This run uses the ASAP7 PDK with modified .lib files. The gates' delay, capacitance and power values were changed, so the results differ from those of the original ASAP7. The other PDK files (.lef, .gds, wire RC) are unchanged.

==> src/rtl/alu_arbiter.sv <==
// Two-requester front end for one shared combinational ALU.
// Round-robin grant, registered operands, captured result held until consumed.
module alu_arbiter #(
   parameter int DATA_W = 8,
   parameter int SEL_W  = 4
) (
   input  logic              clk,
   input  logic              rst,
   input  logic              req0_valid,
   input  logic              req1_valid,
   output logic              req0_ready,
   output logic              req1_ready,
   input  logic [DATA_W-1:0] req0_a,
   input  logic [DATA_W-1:0] req0_b,
   input  logic [DATA_W-1:0] req1_a,
   input  logic [DATA_W-1:0] req1_b,
   input  logic [SEL_W-1:0]  req0_sel,
   input  logic [SEL_W-1:0]  req1_sel,
   output logic [DATA_W-1:0] alu_a,
   output logic [DATA_W-1:0] alu_b,
   output logic [SEL_W-1:0]  alu_sel,
   input  logic [DATA_W-1:0] alu_out,
   input  logic              alu_carry,
   output logic              resp0_valid,
   output logic              resp1_valid,
   input  logic              resp0_ready,
   input  logic              resp1_ready,
   output logic [DATA_W-1:0] resp_data,
   output logic              resp_carry,
   output logic              busy
);

   typedef enum logic [1:0] {
      IDLE = 2'd0,
      EXEC = 2'd1,
      RESP = 2'd2
   } state_t;

   state_t state;
   logic   ptr;
   logic   owner;
   logic   grant1;
   logic   accept;
   logic   done;

   // Pointer only breaks ties; a lone requester always wins.
   always_comb begin
      grant1 = 1'b0;
      if (req0_valid && req1_valid)
         grant1 = ptr;
      else
         grant1 = req1_valid;
   end

   assign accept = (state == IDLE) && !rst
                   && (req0_valid || req1_valid);

   assign req0_ready = accept && !grant1;
   assign req1_ready = accept && grant1;

   assign resp0_valid = (state == RESP) && !owner;
   assign resp1_valid = (state == RESP) && owner;

   assign done = (state == RESP)
                 && (owner ? resp1_ready : resp0_ready);

   assign busy = (state != IDLE);

   always_ff @(posedge clk or posedge rst) begin
      if (rst) begin
         state      <= IDLE;
         ptr        <= 1'b0;
         owner      <= 1'b0;
         alu_a      <= '0;
         alu_b      <= '0;
         alu_sel    <= '0;
         resp_data  <= '0;
         resp_carry <= 1'b0;
      end else begin
         unique case (state)
            IDLE: begin
               if (accept) begin
                  alu_a   <= grant1 ? req1_a : req0_a;
                  alu_b   <= grant1 ? req1_b : req0_b;
                  alu_sel <= grant1 ? req1_sel : req0_sel;
                  owner   <= grant1;
                  state   <= EXEC;
               end
            end
            EXEC: begin
               resp_data  <= alu_out;
               resp_carry <= alu_carry;
               state      <= RESP;
            end
            RESP: begin
               if (done) begin
                  ptr   <= ~owner;
                  state <= IDLE;
               end
            end
            default: state <= IDLE;
         endcase
      end
   end

endmodule
==> config.mk <==
export PLATFORM = asap7
export DESIGN_NAME = alu_arbiter
export DESIGN_NICKNAME = d
export VERILOG_FILES = /design/src/rtl/alu_arbiter.sv
export SDC_FILE = /design/constraint.sdc
export NUM_CORES = 1
export LEC_CHECK = 0
export BUFFER_PORTS_ARGS = -buffer_cell BUFx2_ASAP7_75t_R
export CAP_MARGIN = 0
export CORE_MARGIN = 2.5
export CORE_UTILIZATION = 42
export CORNER = TC
export CTS_BUF_LIST = BUFx16f_ASAP7_75t_R
export DETAILED_ROUTE_END_ITERATION = 8
export PLACE_DENSITY = 0.77
export SYNTH_ARGS = -nofsm -noshare
export SYNTH_HDL_FRONTEND = slang
export SYNTH_SLANG_ARGS = --single-unit
export TC_NLDM_LIB_FILES = /design/modified/asap7sc7p5t_AO_RVT_TT_nldm_211120.lib /design/modified/asap7sc7p5t_INVBUF_RVT_TT_nldm_220122.lib /design/modified/asap7sc7p5t_OA_RVT_TT_nldm_211120.lib /design/modified/asap7sc7p5t_SIMPLE_RVT_TT_nldm_211120.lib /design/modified/asap7sc7p5t_SEQ_RVT_TT_nldm_220123.lib
==> constraint.sdc <==
# times in ps, capacitances in fF
create_clock -name clk -period 165 [get_ports clk]
set_input_delay 16.5 -clock clk [delete_from_list [all_inputs] [get_ports clk]]
set_output_delay 16.5 -clock clk [all_outputs]
set_load 10 [all_outputs]
==> asap7_excerpts/config.mk <==
# Some lines of asap7/config.mk
# A value set with ?= is a default, which the design's own settings replace.
export DONT_USE_CELLS          = *x1p*_ASAP7* *xp*_ASAP7*
export DONT_USE_CELLS          += SDF* ICG*
export IO_PLACER_H             ?= M4
export IO_PLACER_V             ?= M5
export PLACE_DENSITY ?= 0.60
export MIN_ROUTING_LAYER       ?= M2
export MIN_CLK_ROUTING_LAYER   ?= M4
export MAX_ROUTING_LAYER       ?= M7
==> asap7_excerpts/tech.lef <==
# Some lines of asap7/lef/asap7_tech_1x_201209.lef
LAYER M2
  TYPE ROUTING ;
  DIRECTION HORIZONTAL ;
  WIDTH 0.018 ;
  PITCH 0.045 0.036 ;
END M2
LAYER M3
  TYPE ROUTING ;
  DIRECTION VERTICAL ;
  PITCH 0.036 ;
  WIDTH 0.018 ;
END M3
LAYER M4
  TYPE ROUTING ;
  DIRECTION HORIZONTAL ;
  PITCH 0.048 ;
  WIDTH 0.024 ;
END M4
LAYER M5
  TYPE ROUTING ;
  DIRECTION VERTICAL ;
  PITCH 0.048 ;
  WIDTH 0.024 ;
END M5
LAYER M6
  TYPE ROUTING ;
  DIRECTION HORIZONTAL ;
  PITCH 0.064 ;
  WIDTH 0.032 ;
END M6
LAYER M7
  TYPE ROUTING ;
  DIRECTION VERTICAL ;
  PITCH 0.064 ;
  WIDTH 0.032 ;
  TYPE ROUTING ;
  DIRECTION VERTICAL ;
END M7
# Some lines of asap7/lef/asap7sc7p5t_28_R_1x_220121a.lef
SITE asap7sc7p5t
  CLASS CORE ;
  SIZE 0.054 BY 0.270 ;
END asap7sc7p5t
==> asap7_excerpts/setRC.tcl <==
# Some lines of asap7/setRC.tcl
# Resistance in kohm and capacitance in fF, per um of wire. Final timing uses extracted values instead.
set_layer_rc -layer M2 -resistance 4.62311E-02 -capacitance 1.84542E-01
set_layer_rc -layer M3 -resistance 3.63251E-02 -capacitance 1.53955E-01
set_layer_rc -layer M4 -resistance 2.03083E-02 -capacitance 1.89434E-01
set_layer_rc -layer M5 -resistance 1.93005E-02 -capacitance 1.71593E-01
set_layer_rc -layer M6 -resistance 1.18619E-02 -capacitance 1.76146E-01
set_layer_rc -layer M7 -resistance 1.25311E-02 -capacitance 1.47030E-01
set_wire_rc -signal -resistance 3.23151E-02 -capacitance 1.73323E-01
set_wire_rc -clock -resistance 5.13971E-02 -capacitance 1.44549E-01
==> asap7_excerpts/modified/cells.lib <==
/* modified .lib: these are not the original PDK's values */
/* Excerpt of the modified library that the flow read. It holds, for a selection of cell families,
   the type with the most total area after synthesis of run 1. Some cells of the worst setup path
   after layout of run 1 are included. Some of that path's arcs have their delay table, with only
   the index points near the path's slews and loads. Of an arc's conditions, only those that set its
   delay on the path are kept. Further tables are examples, with their first few index points only.
   All files have the units and conditions of the first. Everything else is left out. */
/* /design/modified/asap7sc7p5t_AO_RVT_TT_nldm_211120.lib (modified) */
library (asap7sc7p5t_AO_RVT_TT_nldm_211120) {
  delay_model : table_lookup;
  capacitive_load_unit (1,ff);
  leakage_power_unit : "1pW";
  time_unit : "1ps";
  voltage_unit : "1V";
  input_threshold_pct_fall : 50;
  input_threshold_pct_rise : 50;
  nom_voltage : 0.7;
  output_threshold_pct_fall : 50;
  output_threshold_pct_rise : 50;
  slew_lower_threshold_pct_fall : 10;
  slew_lower_threshold_pct_rise : 10;
  slew_upper_threshold_pct_fall : 90;
  slew_upper_threshold_pct_rise : 90;
  lu_table_template (delay_template_7x7_x1) {
    variable_1 : input_net_transition;
    variable_2 : total_output_net_capacitance;
  }
  power_lut_template (power_template_7x7_x1) {
    variable_1 : input_transition_time;
    variable_2 : total_output_net_capacitance;
  }
  cell (AO222x2_ASAP7_75t_R) {
    area : 0.17496;
    leakage_power () {
      value : 123.059;
    }
    pin (Y) {
      direction : output;
      function : "(A1 * A2) + (B1 * B2) + (C1 * C2)";
      timing () {
        related_pin : "A1";
        timing_sense : positive_unate;
        timing_type : combinational;
        cell_rise (delay_template_7x7_x1) {
          index_1 ("5, 10");
          index_2 ("1.44, 2.88");
          values ( \
            "22.1784, 25.6658", \
            "23.4338, 26.9182" \
          );
        }
      }
      internal_power () {
        related_pin : "C2";
        when : "(!A1 * !A2 * !B1 * !B2 * C1)";
        rise_power (power_template_7x7_x1) {
          index_1 ("5, 10, 20");
          index_2 ("1.44, 2.88, 5.76");
          values ( \
            "0.129496, 0.135097, 0.141489", \
            "0.127885, 0.133227, 0.139503", \
            "0.121459, 0.125311, 0.13041" \
          );
        }
      }
    }
    pin (A1) {
      direction : input;
      capacitance : 0.657551;
    }
    pin (A2) {
      direction : input;
      capacitance : 0.617599;
    }
    pin (B1) {
      direction : input;
      capacitance : 0.653278;
    }
    pin (B2) {
      direction : input;
      capacitance : 0.598855;
    }
    pin (C1) {
      direction : input;
      capacitance : 0.706973;
    }
    pin (C2) {
      direction : input;
      capacitance : 0.654944;
    }
  }
}
/* /design/modified/asap7sc7p5t_INVBUF_RVT_TT_nldm_220122.lib (modified) */
library (asap7sc7p5t_INVBUF_RVT_TT_nldm_211120) {
  lu_table_template (delay_template_7x7_x1) {
    variable_1 : input_net_transition;
    variable_2 : total_output_net_capacitance;
  }
  power_lut_template (power_template_7x7_x1) {
    variable_1 : input_transition_time;
    variable_2 : total_output_net_capacitance;
  }
  cell (BUFx2_ASAP7_75t_R) {
    area : 0.0729;
    leakage_power () {
      value : 54.5704;
    }
    pin (Y) {
      direction : output;
      function : "A";
    }
    pin (A) {
      direction : input;
      capacitance : 0.55565;
    }
  }
  cell (BUFx6f_ASAP7_75t_R) {
    area : 0.1458;
    pin (Y) {
      direction : output;
      function : "A";
      timing () {
        related_pin : "A";
        timing_sense : positive_unate;
        timing_type : combinational;
        cell_fall (delay_template_7x7_x1) {
          index_1 ("20, 40, 80");
          index_2 ("2.88, 5.76, 11.52");
          values ( \
            "18.7092, 20.6614, 23.9771", \
            "24.0009, 26.05, 29.4809", \
            "31.3091, 33.5397, 37.1137" \
          );
        }
      }
    }
    pin (A) {
      direction : input;
      capacitance : 1.25098;
    }
  }
  cell (INVx1_ASAP7_75t_R) {
    area : 0.04374;
    leakage_power () {
      value : 41.9502;
    }
    pin (Y) {
      direction : output;
      function : "!A";
      timing () {
        related_pin : "A";
        timing_sense : negative_unate;
        timing_type : combinational;
        cell_rise (delay_template_7x7_x1) {
          index_1 ("5, 10, 20");
          index_2 ("0.72, 1.44, 2.88");
          values ( \
            "6.56179, 9.34919, 14.7967", \
            "8.26439, 11.0351, 16.4473", \
            "11.0135, 14.5052, 20.1064" \
          );
        }
      }
      internal_power () {
        related_pin : "A";
        rise_power (power_template_7x7_x1) {
          index_1 ("5, 10, 20");
          index_2 ("0.72, 1.44, 2.88");
          values ( \
            "0.0851032, 0.0873299, 0.0888342", \
            "0.0813659, 0.0834666, 0.0841099", \
            "0.0800555, 0.0813834, 0.0840231" \
          );
        }
      }
    }
    pin (A) {
      direction : input;
      capacitance : 0.942291;
    }
  }
}
/* /design/modified/asap7sc7p5t_OA_RVT_TT_nldm_211120.lib (modified) */
library (asap7sc7p5t_OA_RVT_TT_nldm_211120) {
  lu_table_template (delay_template_7x7_x1) {
    variable_1 : input_net_transition;
    variable_2 : total_output_net_capacitance;
  }
  cell (OA211x2_ASAP7_75t_R) {
    area : 0.11664;
    pin (Y) {
      direction : output;
      function : "(A1 * B * C) + (A2 * B * C)";
      timing () {
        related_pin : "C";
        timing_sense : positive_unate;
        timing_type : combinational;
        when : "(A1 * A2 * B)";
        cell_fall (delay_template_7x7_x1) {
          index_1 ("10, 20, 40");
          index_2 ("1.44, 2.88, 5.76");
          values ( \
            "30.9183, 34.1811, 39.3332", \
            "33.6832, 36.9425, 42.0706", \
            "39.8192, 43.0737, 48.2333" \
          );
        }
      }
    }
    pin (A1) {
      direction : input;
      capacitance : 0.546663;
    }
    pin (A2) {
      direction : input;
      capacitance : 0.578937;
    }
    pin (B) {
      direction : input;
      capacitance : 0.441069;
    }
    pin (C) {
      direction : input;
      capacitance : 0.452988;
    }
  }
  cell (OA21x2_ASAP7_75t_R) {
    area : 0.10206;
    leakage_power () {
      value : 96.0239;
    }
    pin (Y) {
      direction : output;
      function : "(A1 * B) + (A2 * B)";
    }
    pin (A1) {
      direction : input;
      capacitance : 0.621246;
    }
    pin (A2) {
      direction : input;
      capacitance : 0.655078;
    }
    pin (B) {
      direction : input;
      capacitance : 0.641372;
    }
  }
}
/* /design/modified/asap7sc7p5t_SIMPLE_RVT_TT_nldm_211120.lib (modified) */
library (asap7sc7p5t_SIMPLE_RVT_TT_nldm_211120) {
  lu_table_template (delay_template_7x7_x1) {
    variable_1 : input_net_transition;
    variable_2 : total_output_net_capacitance;
  }
  cell (AND3x1_ASAP7_75t_R) {
    area : 0.08748;
    leakage_power () {
      value : 82.6232;
    }
    pin (Y) {
      direction : output;
      function : "(A * B * C)";
      timing () {
        related_pin : "A";
        timing_sense : positive_unate;
        timing_type : combinational;
        cell_rise (delay_template_7x7_x1) {
          index_1 ("5, 10, 20");
          index_2 ("0.72, 1.44");
          values ( \
            "18.8368, 22.0896", \
            "19.9511, 23.2447", \
            "22.416, 25.6148" \
          );
        }
      }
    }
    pin (A) {
      direction : input;
      capacitance : 0.760784;
    }
    pin (B) {
      direction : input;
      capacitance : 0.713389;
    }
    pin (C) {
      direction : input;
      capacitance : 0.712454;
    }
  }
  cell (NAND2x2_ASAP7_75t_R) {
    area : 0.1458;
    leakage_power () {
      value : 111.307;
    }
    pin (Y) {
      direction : output;
      function : "(!A) + (!B)";
      timing () {
        related_pin : "B";
        timing_sense : negative_unate;
        timing_type : combinational;
        cell_rise (delay_template_7x7_x1) {
          index_1 ("10, 20, 40");
          index_2 ("2.88, 5.76");
          values ( \
            "8.00742, 11.5334", \
            "10.1516, 13.6808", \
            "13.5878, 18.0493" \
          );
        }
      }
    }
    pin (A) {
      direction : input;
      capacitance : 2.32568;
    }
    pin (B) {
      direction : input;
      capacitance : 2.46782;
    }
  }
  cell (NOR2x2_ASAP7_75t_R) {
    area : 0.1458;
    leakage_power () {
      value : 105.041;
    }
    pin (Y) {
      direction : output;
      function : "(!A * !B)";
      timing () {
        related_pin : "B";
        timing_sense : negative_unate;
        timing_type : combinational;
        cell_fall (delay_template_7x7_x1) {
          index_1 ("10, 20");
          index_2 ("1.44, 2.88");
          values ( \
            "8.89885, 11.2807", \
            "11.4497, 14.4967" \
          );
        }
      }
    }
    pin (A) {
      direction : input;
      capacitance : 2.4328;
    }
    pin (B) {
      direction : input;
      capacitance : 2.58405;
    }
  }
  cell (OR3x1_ASAP7_75t_R) {
    area : 0.08748;
    leakage_power () {
      value : 77.0535;
    }
    pin (Y) {
      direction : output;
      function : "(A) + (B) + (C)";
      timing () {
        related_pin : "A";
        timing_sense : positive_unate;
        timing_type : combinational;
        cell_rise (delay_template_7x7_x1) {
          index_1 ("5, 10, 20");
          index_2 ("0.72, 1.44");
          values ( \
            "7.31759, 9.00075", \
            "8.23922, 9.9192", \
            "9.82047, 11.5045" \
          );
        }
      }
    }
    pin (A) {
      direction : input;
      capacitance : 0.66249;
    }
    pin (B) {
      direction : input;
      capacitance : 0.619429;
    }
    pin (C) {
      direction : input;
      capacitance : 0.61975;
    }
  }
  cell (TIEHIx1_ASAP7_75t_R) {
    area : 0.04374;
    leakage_power () {
      value : 0.657625;
    }
    pin (H) {
      direction : output;
      function : "1";
    }
  }
}
/* /design/modified/asap7sc7p5t_SEQ_RVT_TT_nldm_220123.lib (modified) */
library (asap7sc7p5t_SEQ_RVT_TT_nldm_220123) {
  lu_table_template (delay_template_7x7) {
    variable_1 : input_net_transition;
    variable_2 : total_output_net_capacitance;
  }
  power_lut_template (passive_power_template_7x1) {
    variable_1 : input_transition_time;
  }
  cell (DFFASRHQNx1_ASAP7_75t_R) {
    area : 0.37908;
    leakage_power () {
      value : 210.645;
    }
    pin (QN) {
      direction : output;
      function : "IQN";
      timing () {
        related_pin : "CLK";
        timing_sense : non_unate;
        timing_type : rising_edge;
        cell_fall (delay_template_7x7) {
          index_1 ("10, 20");
          index_2 ("2.88, 5.76");
          values ( \
            "36.5411, 43.6585", \
            "38.3223, 45.441" \
          );
        }
      }
    }
    pin (CLK) {
      direction : input;
      capacitance : 0.661946;
      internal_power () {
        when : "(!D * !RESETN * !SETN * !QN)";
        rise_power (passive_power_template_7x1) {
          index_1 ("5, 10, 20");
          values ( \
            "0.293715, 0.290519, 0.285151" \
          );
        }
      }
    }
    pin (D) {
      direction : input;
      capacitance : 0.803201;
    }
    pin (RESETN) {
      direction : input;
      capacitance : 1.0579;
    }
    pin (SETN) {
      direction : input;
      capacitance : 1.54361;
    }
    ff (IQN,IQNN) {
      clear : "!SETN";
      clocked_on : "CLK";
      next_state : "!D";
      preset : "!RESETN";
    }
  }
}
Results with the modified .lib:
==> Use of the excerpt's cells after synthesis of run 1 <==
{ "synth_cells_by_type": {"columns": ["lib_cell", "count", "total_area_um2"], "rows": [
  ["DFFASRHQNx1", 33, 12.510],
  ["AO222x2", 20, 3.499],
  ["INVx1", 37, 1.618],
  ["OA21x2", 10, 1.021],
  ["OR3x1", 9, 0.787],
  ["BUFx2", 4, 0.292],
  ["OA211x2", 2, 0.233],
  ["AND3x1", 2, 0.175],
  ["BUFx6f", 1, 0.146],
  ["NAND2x2", 1, 0.146],
  ["NOR2x2", 1, 0.146],
  ["TIEHIx1", 1, 0.044],
  ["types not in the excerpt (8)", 12, 1.371],
  ["total", 133, 21.987]
]} }

==> Cell delays on the worst setup path of the routed design of run 1 <==
Loads are pin plus wire capacitance. Wire resistance can move a delay away from a plain table lookup.
{ "layout_path_start": {"kind": "flip-flop to output port", "launch_clk_at_ps": 35.8} }
{ "layout_arcs": {"columns": ["lib_cell", "arc", "edge_in_out", "wire_delay_in_ps", "input_slew_ps", "load_cap_fF", "cell_delay_ps"], "rows": [
  ["DFFASRHQNx1", "CLK to QN", "rise to fall", 0.0, 10.4, 3.91, 38.9],
  ["NAND2x2", "B to Y", "fall to rise", 0.5, 24.9, 3.27, 11.4],
  ["NOR2x2", "B to Y", "rise to fall", 0.2, 14.0, 2.48, 11.8],
  ["OA211x2", "C to Y", "fall to fall", 0.1, 15.6, 4.51, 38.4],
  ["BUFx6f", "A to Y", "fall to fall", 0.6, 21.8, 10.75, 23.0]
]} }
{ "layout_path_end": {"arrival_ps": 162.6, "t_required_ps": 148.5, "path_slack_ps": -14.1} }

Results with the modified .lib:
==> results of run 1 <==
worst max path at each step:
stage / cells after the start / start / slack (ps) / endpoint
floorplan: 5 / state[0]$_DFFE_PP0P_ / -16 / alu_a[1]$_DFFE_PP0P_
global placement: 5 / state[1]$_DFFE_PP0P_ / 7 / alu_a[7]$_DFFE_PP0P_
detailed placement: 5 / state[1]$_DFFE_PP0P_ / 5 / alu_b[0]$_DFFE_PP0P_
CTS: 4 / state[1]$_DFFE_PP0P_ / -14 / req1_ready
global route: 4 / state[1]$_DFFE_PP0P_ / -18 / req1_ready
finish: 4 / state[1]$_DFFE_PP0P_ / -14 / req1_ready
repair_timing:
item | CTS | global route
setup buffers | 0 | 1
endpoints found under the setup margin | 4 | 24
pin swaps | 0 | 4
gates resized for setup | 12 | 5
worst max-delay path, stage by stage, from the launching register on:
cell         delay [ps]
DFFASRHQNx1          39
NAND2x2              11
NOR2x2               12
OA211x2              38
BUFx6f               23
cells in the mapped netlist, drive strengths merged:
master	number	share of area, %
AND2	1	0.40
AND3	2	0.80
AO21	2	0.80
AO222	20	16
AOI21	2	1.1
BUF	8	4.1
DFFASRHQN	33	57
INV	37	7.4
NAND2	1	0.66
NOR2	1	0.66
OA21	10	4.6
OA211	2	1.1
OAI21	2	1.1
OR2	2	0.80
OR3	9	3.6
TIEHI	1	0.20
flip-flops by register name, indices dropped and copies added (netlist names):
| name | flops |
|---|---|
| resp_carry | 1 |
| alu_b | 8 |
| owner | 1 |
| alu_sel | 4 |
| alu_a | 8 |
| resp_data | 8 |
| state | 2 |
| ptr | 1 |
where the power goes:
group	switching (W)	internal, W	total (W)
clock network	0.000132	0.000170	0.000302
registers	0.0000579	0.000437	0.000495
logic	0.000688	0.000279	0.000968
metal layers:
| layer | wire, um | part of all wire [%] | vias to the layer above | global-route usage (%) |
|---|---|---|---|---|
| M7 | 0 | 0 | - | 0 |
| M6 | 0 | 0 | 0 | 0 |
| M5 | 79 | 12 | 0 | 3.61 |
| M4 | 114 | 17 | 57 | 5.24 |
| M3 | 290 | 43 | 144 | 9.98 |
| M2 | 192 | 28 | 952 | 8.01 |
| M1 | - | - | 694 | - |
area by class of cell:
cell class / instances / share of cell area [%]
clock inverter: 3 / 0.599
multi-input combinational: 54 / 20.3
clock buffer: 5 / 4.71
tie: 33 / 4.24
timing repair buffer: 101 / 24.1
sequential: 33 / 36.7
inverter: 37 / 4.92
tap: 52 / 4.45
cells by family after synthesis:
group	after synthesis	share of synthesized area, %
compound gates	38	24.5
simple gates	16	6.90
buf+inv	45	11.5
other cells	1	0.199
flops	33	56.9
metrics by stage:
step / std cells / instance area, um2 / utilization (%)
floorplan: 165 / 23.4 / -
global placement: 309 / 31.7 / 62.9
detailed placement: 309 / 31.7 / 62.9
CTS: 317 / 33.8 / 67.0
global route: 318 / 34.1 / 67.6
finish: 318 / 34.1 / 67.6
==> results.toml, run 1 <==
[clocking]
cts_buffers = 5
cts_hold_buf = 0
cts_sinks = 33
root_buffer = "BUFx16f"
cts_max_level = 2
clockBufferDepth = 2
clk_pin_slew_ps = 10
tritoncts = "built"
clk_latency_ps = 36

[grt]
grt_usage_pct = 5.38
grt_pass1_wl_um = 998
grt_overflow = 0
first_global_vias = 1913
grt_max_degree = 27

[die]
die_w_um = 12.2
dieHeight_um = 12.2
pin_count = 89
fp-row-count = 26
die_area_um2 = 150
core_area_um2 = 50.4
start_util_pct = 43.6

[timing]
setup_viol = 20
finalCritPeriodShare_pct = 109
finClkSkew_ps = 2.66
holdWs_ps = 7.84
rsz0062_at_grt = "true"
worst_slack_ps = -14.1
max_freq_ghz = 5.58
fin_crit_ps = 179
fin_tns_setup_ps = -64.7
slew_violations = 0
finalHoldViolCount = 0
worstMarginPinSlew_ps = 73.1
slew_headroom_pct = 77.2

[synthesis]
syn-instance-count = 133
syn_area_um2 = 22.0
ys_seq_area_share_pct = 56.9
yosysWarnings = 1
ys_types = 20
yosys_register_bits = 33
syn_area_per_cell_um2 = 0.165

[routing]
wl_um = 676
routedWlPerCell_um = 2.13
vias = 1847
first_iter_violations = 84
vias_per_cell = 5.81
firstDrtPassIters = 4
ant_nets = 0
drc = 0

[critical_path]
r2r_cells = 5
cp-end-kind = "output port"
crit_arrival_ps = 163
r2r_start = "state[1]$_DFFE_PP0P_"
rrSetupSlack_ps = -3
rr_endpoint = "alu_b[0]$_DFFE_PP0P_"
cp.required_ps = 149
critPathLaunchType = "flip-flop"
crit_type = "reg -> out"
worst-path-max-fanout = 4

[place]
dp_hpwl_um = 572
place.gp.congestion = 0.539
port_buffers = 88
detailedPlace.worstSlack_ps = 5.42

[finish]
diodes = 0
mostFrequentLayoutCells = "84 x BUFx2, 35 x INVx1, 33 x DFFASRHQNx1, 33 x TIEHIx1, 20 x AO222x2"
fill_cells = 307
nets = 320
drive_above_1_share_pct = 55.6
layout_commonest_cell = "BUFx2"
multiInputGateArea_um2 = 6.91
seq_area_um2 = 12.5
area_growth_pct = 54.9

[power_and_ir_drop]
p_leak_nw = 13.8
ir_drop_mv = 11.0
power_w = 0.00176
power.density_nw_per_um2 = 51800

[status]
status = "complete, but fails checks"
violations = "setup timing"

[job]
cap_violations = 0

[min_path]
min_path_type = "in -> async"
Note: power is estimated with default switching activity, not from simulation.
==> inputs of run 2 (changes only) <==
Settings changed: MAX_ROUTING_LAYER set to M5.
Results with the modified .lib:
==> results.toml, run 2 (synthesis gave the netlist of run 1 again) <==
[critical_path]
r2r_start = "state[0]$_DFFE_PP0P_"
rrSetupSlack_ps = -8
crit_type = "reg -> out"
cp-end-kind = "output port"
crit_arrival_ps = 157
rr_endpoint = "alu_b[0]$_DFFE_PP0P_"
critPathLaunchType = "flip-flop"
cp.required_ps = 149
worst-path-max-fanout = 7
r2r_cells = 6

[routing]
firstDrtPassIters = 4
vias_per_cell = 5.86
ant_nets = 0
drc = 0
wl_um = 683
routedWlPerCell_um = 2.11
vias = 1892
first_iter_violations = 43

[min_path]
min_from = "req0_a[6]"
holdPathStages = 2
holdPathEnd = "alu_a[6]$_DFFE_PP0P_"
min_path_type = "in -> reg"

[die]
die_area_um2 = 150
pin_count = 89
die_w_um = 12.2
dieHeight_um = 12.2
fp-row-count = 26
core_area_um2 = 50.4
start_util_pct = 43.6

[job]
cap_violations = 0

[timing]
worst_slack_ps = -8.57
slew_headroom_pct = 77.2
finalCritPeriodShare_pct = 105
holdWs_ps = 7.17
rsz0062_at_grt = "true"
setup_viol = 20
fin_crit_ps = 174
slew_violations = 0
worstMarginPinSlew_ps = 73.1
finClkSkew_ps = 3.55
finalHoldViolCount = 0
max_freq_ghz = 5.76

[grt]
grt_max_degree = 20
grt_overflow = 0
grt_pass1_wl_um = 986
first_global_vias = 1894
grt_usage_pct = 6.95

[place]
dp_hpwl_um = 575
port_buffers = 88
place.gp.congestion = 0.586
detailedPlace.worstSlack_ps = 5.14
dp.cells = 310

[finish]
drive_above_1_share_pct = 55.4
nets = 325
reg_top3 = "alu_a: 8 flops, alu_b: 8 flops, resp_data: 8 flops"
fin_cells = 323
layout_commonest_cell = "BUFx2"
area_growth_pct = 56.5
mostFrequentLayoutCells = "84 x BUFx2, 38 x INVx1, 33 x DFFASRHQNx1, 33 x TIEHIx1, 20 x AO222x2"
diodes = 0

[clocking]
clk_pin_slew_ps = 10
clk_latency_ps = 36
cts_sinks = 33
tritoncts = "built"
cts_hold_buf = 0
cts_max_level = 2
cts_buffers = 5
clockBufferDepth = 2
root_buffer = "BUFx16f"

[status]
status = "complete, but fails checks"
violations = "setup timing"

[power_and_ir_drop]
ir_drop_mv = 11.7
power.density_nw_per_um2 = 51100
power_w = 0.00176
p_leak_nw = 13.9
-- run 2: worst max path at each step --
stage	slack [ps]	to	startpoint
after floorplan	-16	alu_a[1]$_DFFE_PP0P_	state[0]$_DFFE_PP0P_
after global placement	7	alu_sel[2]$_DFFE_PP0P_	state[1]$_DFFE_PP0P_
after detailed placement	5	alu_b[4]$_DFFE_PP0P_	state[1]$_DFFE_PP0P_
after CTS	-14	req0_ready	state[1]$_DFFE_PP0P_
after global routing	-12	req1_ready	state[0]$_DFFE_PP0P_
final	-9	resp0_valid	state[1]$_DFFE_PP0P_
-- run 2: repair_timing --
action,4_1_cts,5_1_grt
cloned,0,1
pin swaps,0,7
gates resized for setup,12,9
endpoints found under the setup margin,4,24
setup buffers,0,5
-- run 2: cell type report --
| cell class | instances | area, um2 |
|---|---|---|
| tie cells | 33 | 1.44 |
| fillers | 287 | 16.0 |
| well taps | 52 | 1.52 |
| repair buffers | 106 | 8.63 |
| inverters | 37 | 1.66 |
| multi-input cells | 54 | 6.91 |
| clock buffers | 5 | 1.60 |
| clock inverters | 3 | 0.131 |
| flip-flops and latches | 33 | 12.5 |
-- run 2: metal layers --
metal | track usage (%) | wire [um] | up-vias
M7 | - | 0 | -
M6 | - | 0 | 0
M3 | 10.3 | 308 | 152
M1 | - | - | 704
M5 | 3.21 | 73 | 0
M2 | 8.24 | 188 | 988
M4 | 4.71 | 113 | 48
-- run 2: through the flow --
stage | utilization [%] | setup TNS [ps] | cell area (um2)
after global placement | 63.0 | 0 | 31.7
after floorplan | - | -282 | 23.4
final | 68.2 | -130 | 34.4
after detailed placement | 63.0 | 0 | 31.7
after global routing | 68.2 | -213 | 34.4
after CTS | 66.9 | -43.4 | 33.8
-- run 2: worst max-delay path, cell delays in order, from the launching register on --
cell	delay [ps]
DFFASRHQNx1	38
BUFx3	22
INVx3	12
AND3x1	26
BUFx6f	21
-- run 2: report_power, final --
group	internal, W	leakage [nW]	total, W	switching [W]
logic	0.000286	8.64	0.000978	0.000692
clock network	0.000168	1.09	0.000287	0.000120
registers	0.000437	4.20	0.000492	0.0000550
total	0.000891	13.9	0.00176	0.000867
==> inputs of run 3 (changes only) <==
Settings changed: CORE_ASPECT_RATIO set to 1.1, CORE_MARGIN 2.5 to 0.5.
Results with the modified .lib:
==> results.toml, run 3 (synthesis gave the netlist of run 1 again) <==
[status]
status = "complete, but fails checks"
violations = "setup timing"

[finish]
drive_above_1_share_pct = 54.4
diodes = 0
fin_cells = 315
final_area_um2 = 33.4
fill_cells = 264
reg_top3 = "alu_a: 8 flops, alu_b: 8 flops, resp_data: 8 flops"
multiInputGateArea_um2 = 6.91
nets = 317
seq_area_um2 = 12.5
area_growth_pct = 52.1
layout_commonest_cell = "BUFx2"
mostFrequentLayoutCells = "84 x BUFx2, 36 x INVx1, 33 x DFFASRHQNx1, 33 x TIEHIx1, 20 x AO222x2"

[die]
die_w_um = 7.90
pin_count = 89
start_util_pct = 44.0
fp-row-count = 27
die_area_um2 = 67.8
dieHeight_um = 8.59
core_area_um2 = 50.0

[clocking]
clk_latency_ps = 34
clk_pin_slew_ps = 10
cts_buffers = 5
cts_sinks = 33
tritoncts = "built"
root_buffer = "BUFx16f"
cts_max_level = 2
clockBufferDepth = 2

[routing]
firstDrtPassIters = 2
first_iter_violations = 22
route.m3.wl_um = 219
vias = 1820
wl_m4_um = 61
routedWlPerCell_um = 1.49
drt-m2-wl_um = 165
ant_nets = 0
vias_per_cell = 5.78
drc = 0
wl_um = 468

[critical_path]
cp-end-kind = "output port"
r2r_start = "state[1]$_DFFE_PP0P_"
rr_endpoint = "alu_a[1]$_DFFE_PP0P_"
critPathLaunchType = "flip-flop"
critPathBufInv = 1
cp.required_ps = 149
r2r_cells = 5
rrSetupSlack_ps = 3
max_stage_delay_ps = 38
slowest_stage = "DFFASRHQNx1"
path_cells = "NAND2x2, NOR2x2, OA211x2, BUFx6f"
crit_arrival_ps = 153
worst-path-max-fanout = 3
crit_type = "reg -> out"
cp_top_family = "flip-flops"

[timing]
max_freq_ghz = 5.89
finalHoldViolCount = 0
rsz0062_at_grt = "true"
worst_slack_ps = -4.75
worstMarginPinSlew_ps = 72.4
slew_violations = 0
finClkSkew_ps = 1.75
fin_crit_ps = 170
finalCritPeriodShare_pct = 103
setup_viol = 4
slew_headroom_pct = 77.4

[place]
place_area_um2 = 31.5
dp.cells = 308
dp_hpwl_um = 373
port_buffers = 88
place.gp.congestion = 0.595

[power_and_ir_drop]
p_leak_nw = 13.1
ir_drop_mv = 11.6
power.density_nw_per_um2 = 51100

[grt]
grt_pass1_wl_um = 752
grt_max_degree = 26
grt_overflow = 0
first_global_vias = 1762
grt_usage_pct = 11.7

[min_path]
min_path_type = "in -> reg"
min_from = "req0_b[6]"
holdPathEnd = "alu_b[6]$_DFFE_PP0P_"
holdPathStages = 2

[job]
cap_violations = 0
run 3: final cells by class:
cell class              instances  share of cell area [%]
repair buffers                 98                    23.0
clock inverters                 1                   0.174
well taps                      54                    4.71
multi-input cells              54                    20.7
tie cells                      33                    4.32
flip-flops and latches         33                    37.4
inverters                      37                    4.88
clock buffers                   5                    4.80
run 3: routing by layer:
metal	up-vias	GRT usage [%]	share of wire, %
M2	960	20.9	35
M3	134	16.4	47
M7	-	-	0
M1	686	-	-
M4	40	4.64	13
M6	0	-	0
M5	0	2.94	4.7
run 3: what timing repair did:
action | 4_1_cts | 5_1_grt
endpoints found under the setup margin | 4 | 20
hold buffers | 0 | 0
pin swaps | 2 | 1
setup buffers | 1 | 0
resized for setup | 8 | 0
run 3: how the worst max path moves through the flow:
stage	from	end	slack, ps	depth (start not counted)
finish	state[1]$_DFFE_PP0P_	req1_ready	-5	4
global placement	state[1]$_DFFE_PP0P_	alu_b[2]$_DFFE_PP0P_	7	5
floorplan	state[0]$_DFFE_PP0P_	alu_a[1]$_DFFE_PP0P_	-16	5
CTS	state[1]$_DFFE_PP0P_	req1_ready	-7	4
global route	state[1]$_DFFE_PP0P_	req1_ready	-10	4
detailed placement	state[1]$_DFFE_PP0P_	alu_b[7]$_DFFE_PP0P_	5	5
run 3: power by group:
group          total (W)  internal [W]  switching (W)
clock network   0.000281      0.000167       0.000115
logic           0.000930      0.000263       0.000667
registers       0.000497      0.000437      0.0000598
total            0.00171      0.000868       0.000841
run 3: metrics by stage:
step                util (%)  hold slack, ps  power, W  setup WS (ps)  setup TNS (ps)
floorplan                  -            30.7   0.00126          -15.6            -282
global placement        63.0            41.6   0.00142           6.77               0
detailed placement      63.0            41.9   0.00142           4.52               0
CTS                     66.9            8.99   0.00171          -6.56           -17.7
global route            66.9            8.09   0.00175          -9.68           -45.0
finish                  66.9            8.88   0.00171          -4.75           -15.9
